[config.mk]
export PLATFORM = asap7
export DESIGN_NAME = pwm_multi_flat
export DESIGN_NICKNAME = d
export VERILOG_FILES = /design/src/rtl/pwm_multi_if.sv /design/src/rtl/pwm_multi.sv /design/src/flat_wrapper.sv
export SDC_FILE = /design/constraint.sdc
export NUM_CORES = 1
export LEC_CHECK = 0
export BUFFER_PORTS_ARGS = -buffer_cell BUFx4_ASAP7_75t_R
export CORE_MARGIN = 2.5
export CORE_UTILIZATION = 55
export CORNER = TC
export CTS_BUF_LIST = BUFx8_ASAP7_75t_R
export CTS_CLUSTER_DIAMETER = 20
export DETAILED_ROUTE_END_ITERATION = 12
export HOLD_SLACK_MARGIN = 2.0
export PLACE_DENSITY = 0.76
export SYNTH_ARGS = -nofsm -noshare
export SYNTH_HDL_FRONTEND = slang
export SYNTH_SLANG_ARGS = --single-unit
[constraint.sdc]
# times in ps, capacitances in fF
create_clock -name clk -period 680 [get_ports clk]
set_input_delay 102 -clock clk [delete_from_list [all_inputs] [get_ports clk]]
set_output_delay 102 -clock clk [all_outputs]
set_load 5 [all_outputs]
[src/rtl/pwm_multi_if.sv]
`default_nettype none
// ============================================================================
//  Module      : pwm_multi_if
//  Description : Control/status bundle for the multi-channel PWM generator.
//                The controller drives the requested settings and the update
//                strobe; the generator returns the PWM outputs and the
//                period-end strobe.
//  Revision    : 1.0 - initial release
// ============================================================================
interface pwm_multi_if #(
  parameter int WIDTH    = 8,
  parameter int CHANNELS = 4
);
  logic                         en;
  logic [WIDTH-1:0]             period;
  logic [CHANNELS*WIDTH-1:0]    width;
  logic                         center;
  logic                         upd;
  logic [CHANNELS-1:0]          pwm;
  logic                         period_end;

  // Controller side: owns the requested settings, observes the outputs.
  modport master (
    output en, period, width, center, upd,
    input  pwm, period_end
  );

  // Generator side.
  modport slave (
    input  en, period, width, center, upd,
    output pwm, period_end
  );
endinterface
`default_nettype wire

[src/rtl/pwm_multi.sv]
`default_nettype none
// ============================================================================
//  Module      : pwm_multi
//  Description : CHANNELS-output PWM generator sharing one programmable
//                counter. Edge- or center-aligned counting, shadowed
//                period/duty/mode registers applied at period boundaries,
//                enable and a registered period-end strobe.
//  Revision    : 1.0 - initial release
// ============================================================================
module pwm_multi #(
  parameter int WIDTH    = 8,
  parameter int CHANNELS = 4
) (
  input  wire logic   clk,
  input  wire logic   rst_n,
  pwm_multi_if.slave  bus
);

  localparam logic [0:0]       c_DIR_UP    = 1'b0;
  localparam logic [0:0]       c_DIR_DOWN  = 1'b1;
  localparam logic [0:0]       c_MODE_EDGE = 1'b0;
  localparam logic [WIDTH-1:0] c_ZERO      = '0;
  localparam logic [WIDTH-1:0] c_ONE       = WIDTH'(1);
  localparam logic [WIDTH-1:0] c_ALL_ONES  = '1;

  // Counter state
  logic [WIDTH-1:0]          r_cnt;
  logic [0:0]                r_dir;
  logic                      r_pend;

  // Active (working) copies of the shadowed settings
  logic [WIDTH-1:0]          r_per_a;
  logic [CHANNELS*WIDTH-1:0] r_duty_a;
  logic [0:0]                r_mode_a;

  // Registered outputs
  logic [CHANNELS-1:0]       r_pwm;
  logic                      r_pe;

  logic                      w_boundary;
  logic                      w_load;
  logic [WIDTH-1:0]          w_cnt_nxt;
  logic [0:0]                w_dir_nxt;
  logic [CHANNELS-1:0]       w_cmp;

  // Last cycle of the current period: the counter returns to 0 next.
  // In center mode with a top count of 1 there is no down-count phase, so
  // the top itself is the last cycle.
  always_comb begin
    w_boundary = 1'b0;
    if (r_per_a == c_ZERO) begin
      w_boundary = 1'b1;
    end else if (r_mode_a == c_MODE_EDGE) begin
      w_boundary = (r_cnt == r_per_a);
    end else begin
      w_boundary = (r_cnt == c_ONE) &&
                   ((r_dir == c_DIR_DOWN) || (r_per_a == c_ONE));
    end
  end

  // While disabled an update lands at once; while running it waits for
  // the boundary, using whatever inputs are present on that cycle.
  assign w_load = bus.en ? (w_boundary & (r_pend | bus.upd)) : bus.upd;

  // Next counter value and direction.
  always_comb begin
    w_cnt_nxt = r_cnt;
    w_dir_nxt = r_dir;
    if (!bus.en || w_boundary) begin
      w_cnt_nxt = c_ZERO;
      w_dir_nxt = c_DIR_UP;
    end else if (r_mode_a == c_MODE_EDGE) begin
      w_cnt_nxt = r_cnt + c_ONE;
      w_dir_nxt = c_DIR_UP;
    end else if (r_dir == c_DIR_UP) begin
      if (r_cnt == r_per_a) begin
        w_cnt_nxt = r_cnt - c_ONE;
        w_dir_nxt = c_DIR_DOWN;
      end else begin
        w_cnt_nxt = r_cnt + c_ONE;
      end
    end else begin
      w_cnt_nxt = r_cnt - c_ONE;
    end
  end

  // One comparator per channel against the shared counter.
  generate
    for (genvar k = 0; k < CHANNELS; k++) begin : g_ch
      assign w_cmp[k] = (r_cnt < r_duty_a[k*WIDTH +: WIDTH]);
    end
  endgenerate

  // Counter, pending flag and active-register update.
  always_ff @(posedge clk) begin
    if (!rst_n) begin
      r_cnt    <= c_ZERO;
      r_dir    <= c_DIR_UP;
      r_pend   <= 1'b0;
      r_per_a  <= c_ALL_ONES;
      r_duty_a <= '0;
      r_mode_a <= c_MODE_EDGE;
    end else begin
      r_cnt <= w_cnt_nxt;
      r_dir <= w_dir_nxt;
      if (w_load) begin
        r_pend   <= 1'b0;
        r_per_a  <= bus.period;
        r_duty_a <= bus.width;
        r_mode_a <= bus.center;
      end else begin
        r_pend   <= r_pend | bus.upd;
      end
    end
  end

  // Output registers: compare result and boundary strobe, gated by enable.
  always_ff @(posedge clk) begin
    if (!rst_n) begin
      r_pwm <= '0;
      r_pe  <= 1'b0;
    end else begin
      r_pwm <= bus.en ? w_cmp : '0;
      r_pe  <= bus.en & w_boundary;
    end
  end

  assign bus.pwm        = r_pwm;
  assign bus.period_end = r_pe;

endmodule
`default_nettype wire
[src/flat_wrapper.sv]
// flat-port wrapper written by rule: the top's interface ports become plain ports
module pwm_multi_flat 
#(
  parameter int WIDTH    = 8,
  parameter int CHANNELS = 4
)
  (clk, rst_n, bus_en, bus_period, bus_width, bus_center, bus_upd, bus_pwm, bus_period_end);
  pwm_multi_if #(.WIDTH(WIDTH), .CHANNELS(CHANNELS)) bus_i ();
  input  wire logic clk;
  input  wire logic rst_n;
  input wire logic [$bits(bus_i.en)-1:0] bus_en;
  input wire logic [$bits(bus_i.period)-1:0] bus_period;
  input wire logic [$bits(bus_i.width)-1:0] bus_width;
  input wire logic [$bits(bus_i.center)-1:0] bus_center;
  input wire logic [$bits(bus_i.upd)-1:0] bus_upd;
  output wire logic [$bits(bus_i.pwm)-1:0] bus_pwm;
  output wire logic [$bits(bus_i.period_end)-1:0] bus_period_end;
  assign bus_i.en = bus_en;
  assign bus_i.period = bus_period;
  assign bus_i.width = bus_width;
  assign bus_i.center = bus_center;
  assign bus_i.upd = bus_upd;
  assign bus_pwm = bus_i.pwm;
  assign bus_period_end = bus_i.period_end;
  pwm_multi #(.WIDTH(WIDTH), .CHANNELS(CHANNELS)) u_core (.clk(clk), .rst_n(rst_n), .bus(bus_i));
endmodule
==> results.py, run 1 <==
metrics = {
    "logic_synthesis": {
        "synth_nets": 396,
        "syn-instance-count": 351,
        "synth-seq-cells": 56,
        "ys_types": 37,
        "synthArstFlopShare_pct": 0,
        "yosys_warnings": 1,
        "syn_avg_cell_area_sq_um": 0.133,
        "yosysSeqAreaShare_pct": 35.0,
        "synth_area_sq_um": 46.7,
        "synthFlopType": "DFFHQNx1",
    },
    "min_path": {
        "hold_path.class": "flop to flop",
        "worstHoldStart": "u_core.r_duty_a[23]",
        "holdPathStages": 2,
        "holdPathEnd": "u_core.bus.pwm[2]",
    },
    "routing": {
        "vias_per_cell": 7.18,
        "vias": 3239,
        "drt-m2-wl_um": 352,
        "wirelength_um": 897,
        "wl_per_cell_um": 1.99,
        "dr.pass1.iters": 4,
        "wl_m3_um": 405,
        "drc": 0,
        "ant_nets": 0,
        "dr_wl_m4_um": 94,
        "drtIter0Drc": 70,
    },
    "floorplanning": {
        "die_w_um": 14.2,
        "die_h_um": 14.2,
        "num_rows": 33,
        "die_area_sq_um": 202,
        "start_util_pct": 57.4,
        "core_sq_um": 81.3,
        "io_pins": 50,
    },
    "worst_setup_path": {
        "cp-startpoint": "u_core.r_cnt[1]",
        "crit_required_ps": 717,
        "critPathKind": "flop to flop",
        "cp_data_arrival_time_ps": 504,
        "worst-r2r-cell-count": 7,
        "cp_slowest_stage_delay_ps": 100,
        "rr_startpoint": "u_core.r_cnt[1]",
        "critPathMaxFanout": 49,
        "crit_path_cell_trace": "XOR2x2 -> OR4x1 -> OR3x1 -> AO32x2 -> BUFx6f -> NAND2x1 -> OA211x2",
        "critPathBufInv": 1,
        "timing.rr.end": "u_core.r_duty_a[29]",
        "reg2reg_setup_slack_ps": 213,
        "cp-start-kind": "flop",
        "end_kind": "flop",
        "path_delay_family": "compound AO/OA/AOI/OAI gates",
        "cpMaxStageDelayCell": "DFFHQNx1",
    },
    "sta": {
        "drv_slew": 0,
        "relSlewSlack_pct": 53.7,
        "max_freq_mhz": 2140,
        "rsz0062_at_grt": "false",
        "skew_ps": 4.28,
        "period_share_pct": 68.6,
        "setup_viol": 0,
        "timing.hold.ws_ps": 67.5,
        "worstMarginPinSlew_ps": 148,
        "min_period_ps": 467,
        "hold_viol_final": 0,
        "tns_ps": 0,
    },
    "pwr": {
        "leakage_nw": 47.7,
        "power_mw": 0.217,
        "p_per_area_mw_per_mm2": 4120,
        "peakVddDrop_mv": 1.66,
    },
    "clocking": {
        "hold_buffers": 0,
        "htreeDepth": 2,
        "path_clk_slew_ps": 21,
        "cts_resized": 0,
        "cts.sinks": 56,
        "insertion_delay_ps": 50,
        "cts_tree": "built",
        "cts_root_buf": "BUFx8",
        "numCtsBuffers": 5,
        "cts.path.max_buffers": 2,
        "cts_setup_buffers": 0,
    },
    "grt": {
        "grt_pass1_wl_mm": 1.41,
        "grt_usage_pct": 5.29,
        "grt_max_degree": 50,
        "overflow": 0,
        "grt_pass1_vias": 3020,
    },
    "status": {
        "status": "finished clean",
    },
    "place": {
        "globalplace.congestion": 0.566,
        "port_buffers": 49,
        "dp_cells": 444,
        "place_hpwl_um": 668,
    },
    "finish": {
        "area_growth_pct": 12.7,
        "stdcell_count": 451,
        "fin_nets": 430,
        "layout-drive-gt1-share_pct": 43.6,
        "antennaDiodeCount": 0,
    },
    "job": {
        "max-cap-violations": 0,
    },
}
[cell type report]
| class | count | area [sq um] |
|---|---|---|
| Inverter | 32 | 1.40 |
| Fill cell | 437 | 28.7 |
| Multi-Input combinational cell | 240 | 26.6 |
| Sequential cell | 56 | 16.3 |
| Timing Repair Buffer | 50 | 5.15 |
| Tap cell | 66 | 1.92 |
| Clock buffer | 7 | 1.22 |
[state kept, by name, summed over array words and instances, names as in the netlist]
| register | flops |
|---|---|
| u_core.r_pend | 1 |
| u_core.bus.period_end | 1 |
| u_core.r_cnt | 8 |
| u_core.r_duty_a | 32 |
| u_core.r_dir | 1 |
| u_core.r_mode_a | 1 |
| u_core.r_per_a | 8 |
| u_core.bus.pwm | 4 |
[report_power, final]
group | total [mW] | switching (mW) | internal (mW)
registers | 0.111 | 0.00653 | 0.104
clock network | 0.0657 | 0.0307 | 0.0351
logic | 0.0400 | 0.0160 | 0.0239
[worst max-delay path by stage]
| stage | endpoint | slack (ps) | cells past startpoint |
|---|---|---|---|
| 6_report | u_core.r_duty_a[29] | 213 | 7 |
| 4_1_cts | u_core.r_duty_a[27] | 228 | 7 |
| 2_1_floorplan | u_core.r_duty_a[31] | 357 | 8 |
| 3_3_place_gp | u_core.r_mode_a | 229 | 7 |
| 5_1_grt | u_core.r_duty_a[1] | 202 | 7 |
| 3_5_place_dp | u_core.r_mode_a | 224 | 7 |
[metal layers]
layer / GRT usage [%] / share of wire (%)
M7: 0 / 0
M6: 0 / 0
M5: 1.48 / 4.9
M4: 2.37 / 10
M3: 10.1 / 45
M2: 11.8 / 39
[worst register-to-register path: stages (launching register included)]
cell      delay, ps
DFFHQNx1        100
XOR2x2           53
OR4x1            45
OR3x1            36
AO32x2           87
BUFx6f           63
NAND2x1          41
OA211x2          29
[placed cells by master, fill, tap and decap left out, types with 5 or more instances in the layout]
cell type,netlist,routed
OA21x2,8,8
BUFx4,0,49
XOR2x2,8,8
AND2x2,21,21
AND3x1,10,10
OAI21x1,8,8
OR4x1,5,5
AOI21x1,5,5
BUFx8,0,7
OA211x2,42,42
DFFHQNx1,56,56
AND5x1,5,5
AND4x1,5,5
INVx1,32,32
AO22x1,5,5
OR3x1,7,7
NAND2x1,42,42
AO221x1,5,5
OR2x2,7,7
XNOR2x2,14,14
AO21x1,8,8
NOR2x1,14,14
[Yosys cell counts, drive strengths merged, types with 5 or more instances]
library cell | count | area share [%]
OA21 | 8 | 1.7
AND2 | 21 | 3.9
AND3 | 10 | 1.9
NOR2 | 14 | 2.6
OR2 | 7 | 1.3
OR4 | 5 | 1.1
OAI21 | 8 | 2.0
AOI21 | 5 | 1.2
INV | 32 | 3.0
AND4 | 5 | 1.1
AO21 | 8 | 1.5
AO22 | 5 | 1.4
OA211 | 42 | 10
OR3 | 7 | 1.3
AO221 | 5 | 1.6
NAND2 | 42 | 7.9
XNOR2 | 14 | 4.8
AND5 | 6 | 1.9
BUF | 23 | 5.1
XOR2 | 8 | 2.7
DFFHQN | 56 | 35
[logic make-up (layout without fill, tap and decap cells)]
family                     count (synthesis)  count (layout)  synth area share [%]
AOI/OAI and AO/OA                         96              96                  25.0
xor gates and xnor gates                  22              22                  7.56
adders and majority gates                  3               3                 0.843
buffers and inverters                     55              89                  8.09
DFF                                       56              56                  35.0
and+or+nand+nor                          119             119                  23.6
[per-stage QoR]
| step | cell area [sq um] | setup WS, ps | util, % |
|---|---|---|---|
| 3_3_place_gp | 51.4 | 229 | 63.2 |
| 4_1_cts | 52.6 | 228 | 64.7 |
| 5_1_grt | 52.6 | 202 | 64.7 |
| 3_5_place_dp | 51.4 | 224 | 63.2 |
| 6_report | 52.6 | 213 | 64.7 |
| 2_1_floorplan | 46.7 | 357 | - |
Note: power is estimated with default switching activity, not from simulation.
==> run 2: changes to the inputs <==
Settings changed: ABC_AREA set to 1, PLACE_DENSITY 0.76 to 0.75.
Clock period 680 ps to 450 ps, I/O delays scaled along.
==> run 2 against run 1 <==
Compared with the run above: cell count increased by 27%; setup slack got worse by 130 ps; worst hold slack got worse by 22 ps; die area increased by 17%; final area increased by 24%; fmax increased by 28%; power increased by 67%; synthesized cell count increased by 31%; clock-buffer cell count unchanged; clock skew decreased by 1.2 ps; critical path type unchanged.
==> results.py, run 2 <==
metrics = {
    "pwr": {
        "leakage_nw": 55.3,
        "power_mw": 0.362,
        "p_per_area_mw_per_mm2": 5570,
        "peakVddDrop_mv": 3.23,
    },
    "finish": {
        "largest_registers": "u_core.r_duty_a: 32 flops, u_core.r_cnt: 8 flops, u_core.r_per_a: 8 flops",
        "fillCellCount": 557,
        "area_growth_pct": 9.77,
        "regArea_sq_um": 16.3,
        "top_register": "u_core.r_duty_a",
        "final_cell_mix": "INVx1, NOR2x1, DFFHQNx1",
        "largest_reg_flops": 32,
        "antennaDiodeCount": 0,
        "multi_input_area_sq_um": 36.6,
        "layout-drive-gt1-share_pct": 34.3,
        "fin_nets": 546,
        "fin_util_pct": 63.1,
    },
    "clocking": {
        "cts_root_buf": "BUFx8",
        "cts_tree": "built",
        "numCtsBuffers": 5,
        "cts.path.max_buffers": 2,
        "cts.sinks": 56,
        "cts_setup_buffers": 0,
        "path_clk_slew_ps": 18,
        "htreeDepth": 2,
        "cts_resized": 0,
        "hold_buffers": 0,
        "insertion_delay_ps": 51,
    },
    "grt": {
        "grt_pass1_wl_mm": 1.71,
        "grt_usage_pct": 5.65,
        "grt_max_degree": 41,
        "grt_pass1_vias": 3504,
        "overflow": 0,
    },
    "worst_setup_path": {
        "cp_common_cell": "NOR2x1",
        "critPathMaxFanout": 13,
        "path_delay_family": "flip-flops",
        "cp-start-kind": "flop",
        "cpMaxStageDelayCell": "DFFHQNx1",
        "worst-r2r-cell-count": 9,
        "cp_data_arrival_time_ps": 403,
        "crit_required_ps": 488,
        "crit_path_cell_trace": "XOR2x2 -> NOR2x1 -> NAND2x1 -> NOR2x1 -> AOI21x1 -> AOI21x1 -> BUFx3 -> NOR2x1 -> NOR2x2",
        "critPathKind": "flop to flop",
        "end_kind": "flop",
        "timing.rr.end": "u_core.r_duty_a[26]",
        "rr_startpoint": "u_core.r_cnt[0]",
        "reg2reg_setup_slack_ps": 85,
        "cp_slowest_stage_delay_ps": 95,
        "critPathBufInv": 1,
    },
    "floorplanning": {
        "start_util_pct": 57.5,
        "die_area_sq_um": 237,
        "die_w_um": 15.4,
        "io_pins": 50,
        "num_rows": 37,
        "die_h_um": 15.4,
        "core_sq_um": 103,
    },
    "logic_synthesis": {
        "synth-seq-cells": 56,
        "yosysSeqAreaShare_pct": 27.6,
        "synth_area_leaders": "DFFHQNx1, OAI21x1, NOR2x1",
        "syn-instance-count": 460,
        "netlist.area_leader.share_pct": 27.6,
        "synthFlopType": "DFFHQNx1",
        "synth_area_sq_um": 59.3,
        "yosys_warnings": 1,
        "synth_top_area_cell": "DFFHQNx1",
        "ys_types": 33,
        "synth_nets": 505,
        "syn_avg_cell_area_sq_um": 0.129,
        "yosys-top-cells-count": "INVx1, NOR2x1, DFFHQNx1",
        "synthArstFlopShare_pct": 0,
    },
    "min_path": {
        "holdPathEnd": "u_core.r_per_a[1]",
        "worstHoldStart": "bus_period[1]",
        "holdPathStages": 3,
        "hold_path.class": "input port to flop",
    },
    "sta": {
        "min_period_ps": 365,
        "drv_slew": 0,
        "hold_viol_final": 0,
        "worstMarginPinSlew_ps": 134,
        "relSlewSlack_pct": 58.1,
        "tns_ps": 0,
        "period_share_pct": 81.1,
        "setup_viol": 0,
        "max_freq_mhz": 2740,
        "skew_ps": 3.10,
        "rsz0062_at_grt": "false",
    },
    "routing": {
        "vias": 3633,
        "dr.pass1.iters": 3,
        "vias_per_cell": 6.32,
        "drt-m2-wl_um": 420,
        "wl_m3_um": 497,
        "drtIter0Drc": 53,
        "wl_per_cell_um": 1.83,
        "dr_wl_m4_um": 91,
        "drc": 0,
        "wirelength_mm": 1.05,
        "ant_nets": 0,
        "topRoutingLayerUsed": "M5",
    },
    "status": {
        "status": "finished clean",
    },
    "place": {
        "globalplace.congestion": 0.549,
        "port_buffers": 49,
        "place_hpwl_um": 848,
    },
    "job": {
        "max-cap-violations": 0,
    },
}
==> run 2: power breakdown <==
group	internal [mW]	total, mW	switching [mW]
logic	0.0447	0.0941	0.0493
clock network	0.0530	0.0991	0.0461
registers	0.159	0.169	0.0105
total	0.256	0.362	0.106
==> run 2: kinds of logic after synthesis <==
logic type               after synthesis  synth area share, %
adder cells (fa/ha/maj)                6                 1.33
AO/OA/AOI/OAI                        104                 20.5
buffers and inverters                 87                 10.6
AND/OR/NAND/NOR                      181                 32.9
flip-flops                            56                 27.6
XOR/XNOR                              26                 7.11
==> run 2: area by class of cell <==
class                           count  share of cell area (%)
Multi-Input combinational cell    317                    56.3
Sequential cell                    56                    25.1
Timing Repair Buffer               57                    8.85
Inverter                           64                    4.53
Tap cell                           74                    3.32
Clock buffer                        7                    1.88
==> run 2: worst max path at each step <==
stage,start,end,depth (start not counted)
after CTS,u_core.r_cnt[0],u_core.r_duty_a[26],9
final,u_core.r_cnt[0],u_core.r_duty_a[26],9
after detailed placement,u_core.r_cnt[0],u_core.r_duty_a[10],9
after global placement,u_core.r_cnt[7],u_core.r_duty_a[22],9
after floorplan,u_core.r_cnt[4],u_core.r_per_a[0],11
after global routing,u_core.r_cnt[0],u_core.r_duty_a[26],9
==> run 2: per-stage QoR <==
stage / cell area (sq um) / std cells / hold slack [ps] / setup slack [ps]
final: 65.1 / 575 / 45.7 / 84.9
after global routing: 65.1 / 575 / 42.0 / 72.7
after CTS: 65.1 / 575 / 44.4 / 84.9
after detailed placement: 63.8 / 568 / 59.3 / 83.7
after global placement: 63.8 / 568 / 58.2 / 92.6
after floorplan: 59.3 / 460 / 55.8 / 150
==> run 2: per-layer routing <==
layer | GRT usage [%] | vias up
M1 | - | 1514
M2 | 12.4 | 1942
M3 | 10.9 | 144
M4 | 2.43 | 33
M5 | 1.84 | 0
M6 | 0 | 0
M7 | 0 | -
==> run 2: worst reg2reg max path, stage by stage, from the launching register on <==
cell	delay [ps]
DFFHQNx1	95
XOR2x2	50
NOR2x1	12
NAND2x1	10
NOR2x1	17
AOI21x1	17
AOI21x1	57
BUFx3	56
NOR2x1	26
NOR2x2	13
==> run 3: changes to the inputs <==
Settings changed: PLACE_DENSITY 0.75 to 0.78.
Clock period 450 ps to 300 ps, I/O delays scaled along.
==> run 3 against run 2 <==
Compared with the run above: clock power grew 50%; global-route usage grew 0.48 points; critical path type unchanged; die area stayed put.
==> results.py, run 3 (same netlist as run 2, synthesis figures left out) <==
metrics = {
    "status": {
        "status": "finished clean",
    },
    "worst_setup_path": {
        "crit_required_ps": 347,
        "critPathMaxFanout": 13,
        "critPathBufInv": 3,
        "cp_slowest_stage_delay_ps": 59,
        "crit_path_cell_trace": "BUFx3 -> BUFx3 -> XOR2x2 -> NOR2x1 -> NAND2x1 -> NOR2x1 -> AOI21x1 -> AOI21x1 -> BUFx6f -> NOR2x1 -> NOR2x2",
        "end_kind": "flop",
        "path_delay_family": "simple AND/OR/NAND/NOR gates",
        "critPathKind": "flop to flop",
        "cp-start-kind": "flop",
        "cp_common_cell": "NOR2x1",
        "cp_data_arrival_time_ps": 347,
        "cpMaxStageDelayCell": "DFFHQNx1",
        "reg2reg_setup_slack_ps": 0.2,
    },
    "routing": {
        "dr.pass1.iters": 3,
        "wl_per_cell_um": 1.91,
        "vias": 3956,
        "vias_per_cell": 6.36,
        "wirelength_mm": 1.19,
        "ant_nets": 0,
        "drc": 0,
        "drtIter0Drc": 50,
    },
    "clocking": {
        "cts_tree": "built",
        "hold_buffers": 0,
        "insertion_delay_ps": 53,
        "cts.sinks": 56,
        "htreeDepth": 2,
        "path_clk_slew_ps": 21,
        "numCtsBuffers": 5,
        "cts_root_buf": "BUFx8",
        "cts.path.max_buffers": 2,
    },
    "pwr": {
        "leakage_nw": 66.7,
        "comb_power_share_pct": 29.1,
        "power.switching_mw": 0.173,
        "internal-power_mw": 0.392,
        "power_mw": 0.565,
        "pwr-share-seq_pct": 44.5,
        "peakVddDrop_mv": 5.59,
        "p_per_area_mw_per_mm2": 7960,
        "clock_power_share_pct": 26.4,
        "switching_share_pct": 30.7,
    },
    "floorplanning": {
        "die_w_um": 15.4,
        "num_rows": 37,
        "die_area_sq_um": 237,
        "io_pins": 50,
        "start_util_pct": 57.5,
        "core_sq_um": 103,
        "die_h_um": 15.4,
    },
    "job": {
        "max-cap-violations": 0,
    },
    "sta": {
        "worstMarginPinSlew_ps": 89.6,
        "skew_ps": 4.10,
        "rsz0062_at_grt": "true",
        "setup_viol": 0,
        "drv_slew": 0,
        "hold_viol_final": 0,
        "period_share_pct": 99.9,
        "min_period_ps": 300,
        "relSlewSlack_pct": 72.0,
        "max_freq_mhz": 3340,
    },
    "finish": {
        "fillCellCount": 525,
        "top_register": "u_core.r_duty_a",
        "antennaDiodeCount": 0,
        "layout-drive-gt1-share_pct": 41.4,
        "stdcell_count": 622,
        "largest_reg_flops": 32,
        "final_cell_mix": "INVx1, NOR2x1, OAI21x1",
        "regArea_sq_um": 16.4,
        "multi_input_area_sq_um": 37.0,
        "area_growth_pct": 19.7,
        "fin_nets": 592,
        "largest_registers": "u_core.r_duty_a: 32 flops, u_core.r_cnt: 8 flops, u_core.r_per_a: 8 flops",
    },
    "place": {
        "port_buffers": 49,
        "globalplace.congestion": 0.562,
        "place_hpwl_um": 875,
        "dp_cells": 588,
    },
    "grt": {
        "overflow": 0,
        "grt_max_degree": 34,
        "grt_pass1_vias": 3723,
        "grt_usage_pct": 6.13,
        "grt_pass1_wl_mm": 1.86,
    },
    "min_path": {
        "hold_path.class": "input port to flop",
    },
}
-- run 3: cell types whose count changed in the layout (fill, tap and decap cells not counted), sizes merged --
cell / change
INV: +2
BUF: +45
-- run 3: power by group through the flow --
stage	registers, mW	logic, mW	clock network (mW)
global placement	0.260	0.146	0
detailed placement	0.260	0.148	0
finish	0.251	0.164	0.149
CTS	0.252	0.156	0.151
floorplan	0.257	0.125	0
global route	0.252	0.172	0.158
-- run 3: worst min-delay path: stages --
cell	delay, ps
BUFx4	22
AOI21x1	13
NAND2x2	8
-- run 3: repair_timing --
action / in CTS / in global routing
resized for setup: 2 / 15
endpoints found under the setup margin: 20 / 37
cloned: 2 / 4
setup buffers: 12 / 8
pin swaps: 1 / 13
hold endpoints to repair: 0 / 0
-- run 3: final timing paths --
check	start	endpoint	cells after the start
max	u_core.r_cnt[4]	u_core.r_duty_a[23]	11
min	bus_period[5]	u_core.r_per_a[5]	3
max reg2reg	u_core.r_cnt[4]	u_core.r_duty_a[23]	11
min reg2reg	u_core.r_pend	u_core.r_pend	1
-- run 3: metrics by stage --
step | hold slack [ps] | TNS (ps) | utilization [%] | setup slack [ps] | area [sq um]
final | 18.0 | 0 | 68.9 | 0.156 | 71.0
after detailed placement | 58.2 | -83.6 | 64.1 | -4.33 | 66.0
after floorplan | 48.2 | -2.03 | - | -0.254 | 59.3
after global placement | 58.2 | 0 | 64.1 | 4.55 | 66.0
after CTS | 18.1 | 0 | 67.0 | 3.75 | 69.1
after global routing | 16.6 | -106 | 68.9 | -6.24 | 71.0
-- run 3: layout make-up --
| class | count | area share, % |
|---|---|---|
| timing repair buffer | 103 | 15.8 |
| inverter | 64 | 4.15 |
| tap | 74 | 3.04 |
| multi-input combinational | 317 | 52.1 |
| clock inverter | 2 | 0.247 |
| sequential | 56 | 23.1 |
| clock buffer | 6 | 1.48 |
-- run 3: layer usage --
metal | track usage (%) | wire length [um] | share of wire, %
M4 | 2.86 | 120 | 10
M2 | 13.3 | 446 | 38
M6 | 0 | 0 | 0
M5 | 1.60 | 46 | 3.9
M7 | 0 | 0 | 0
M3 | 12.0 | 575 | 48
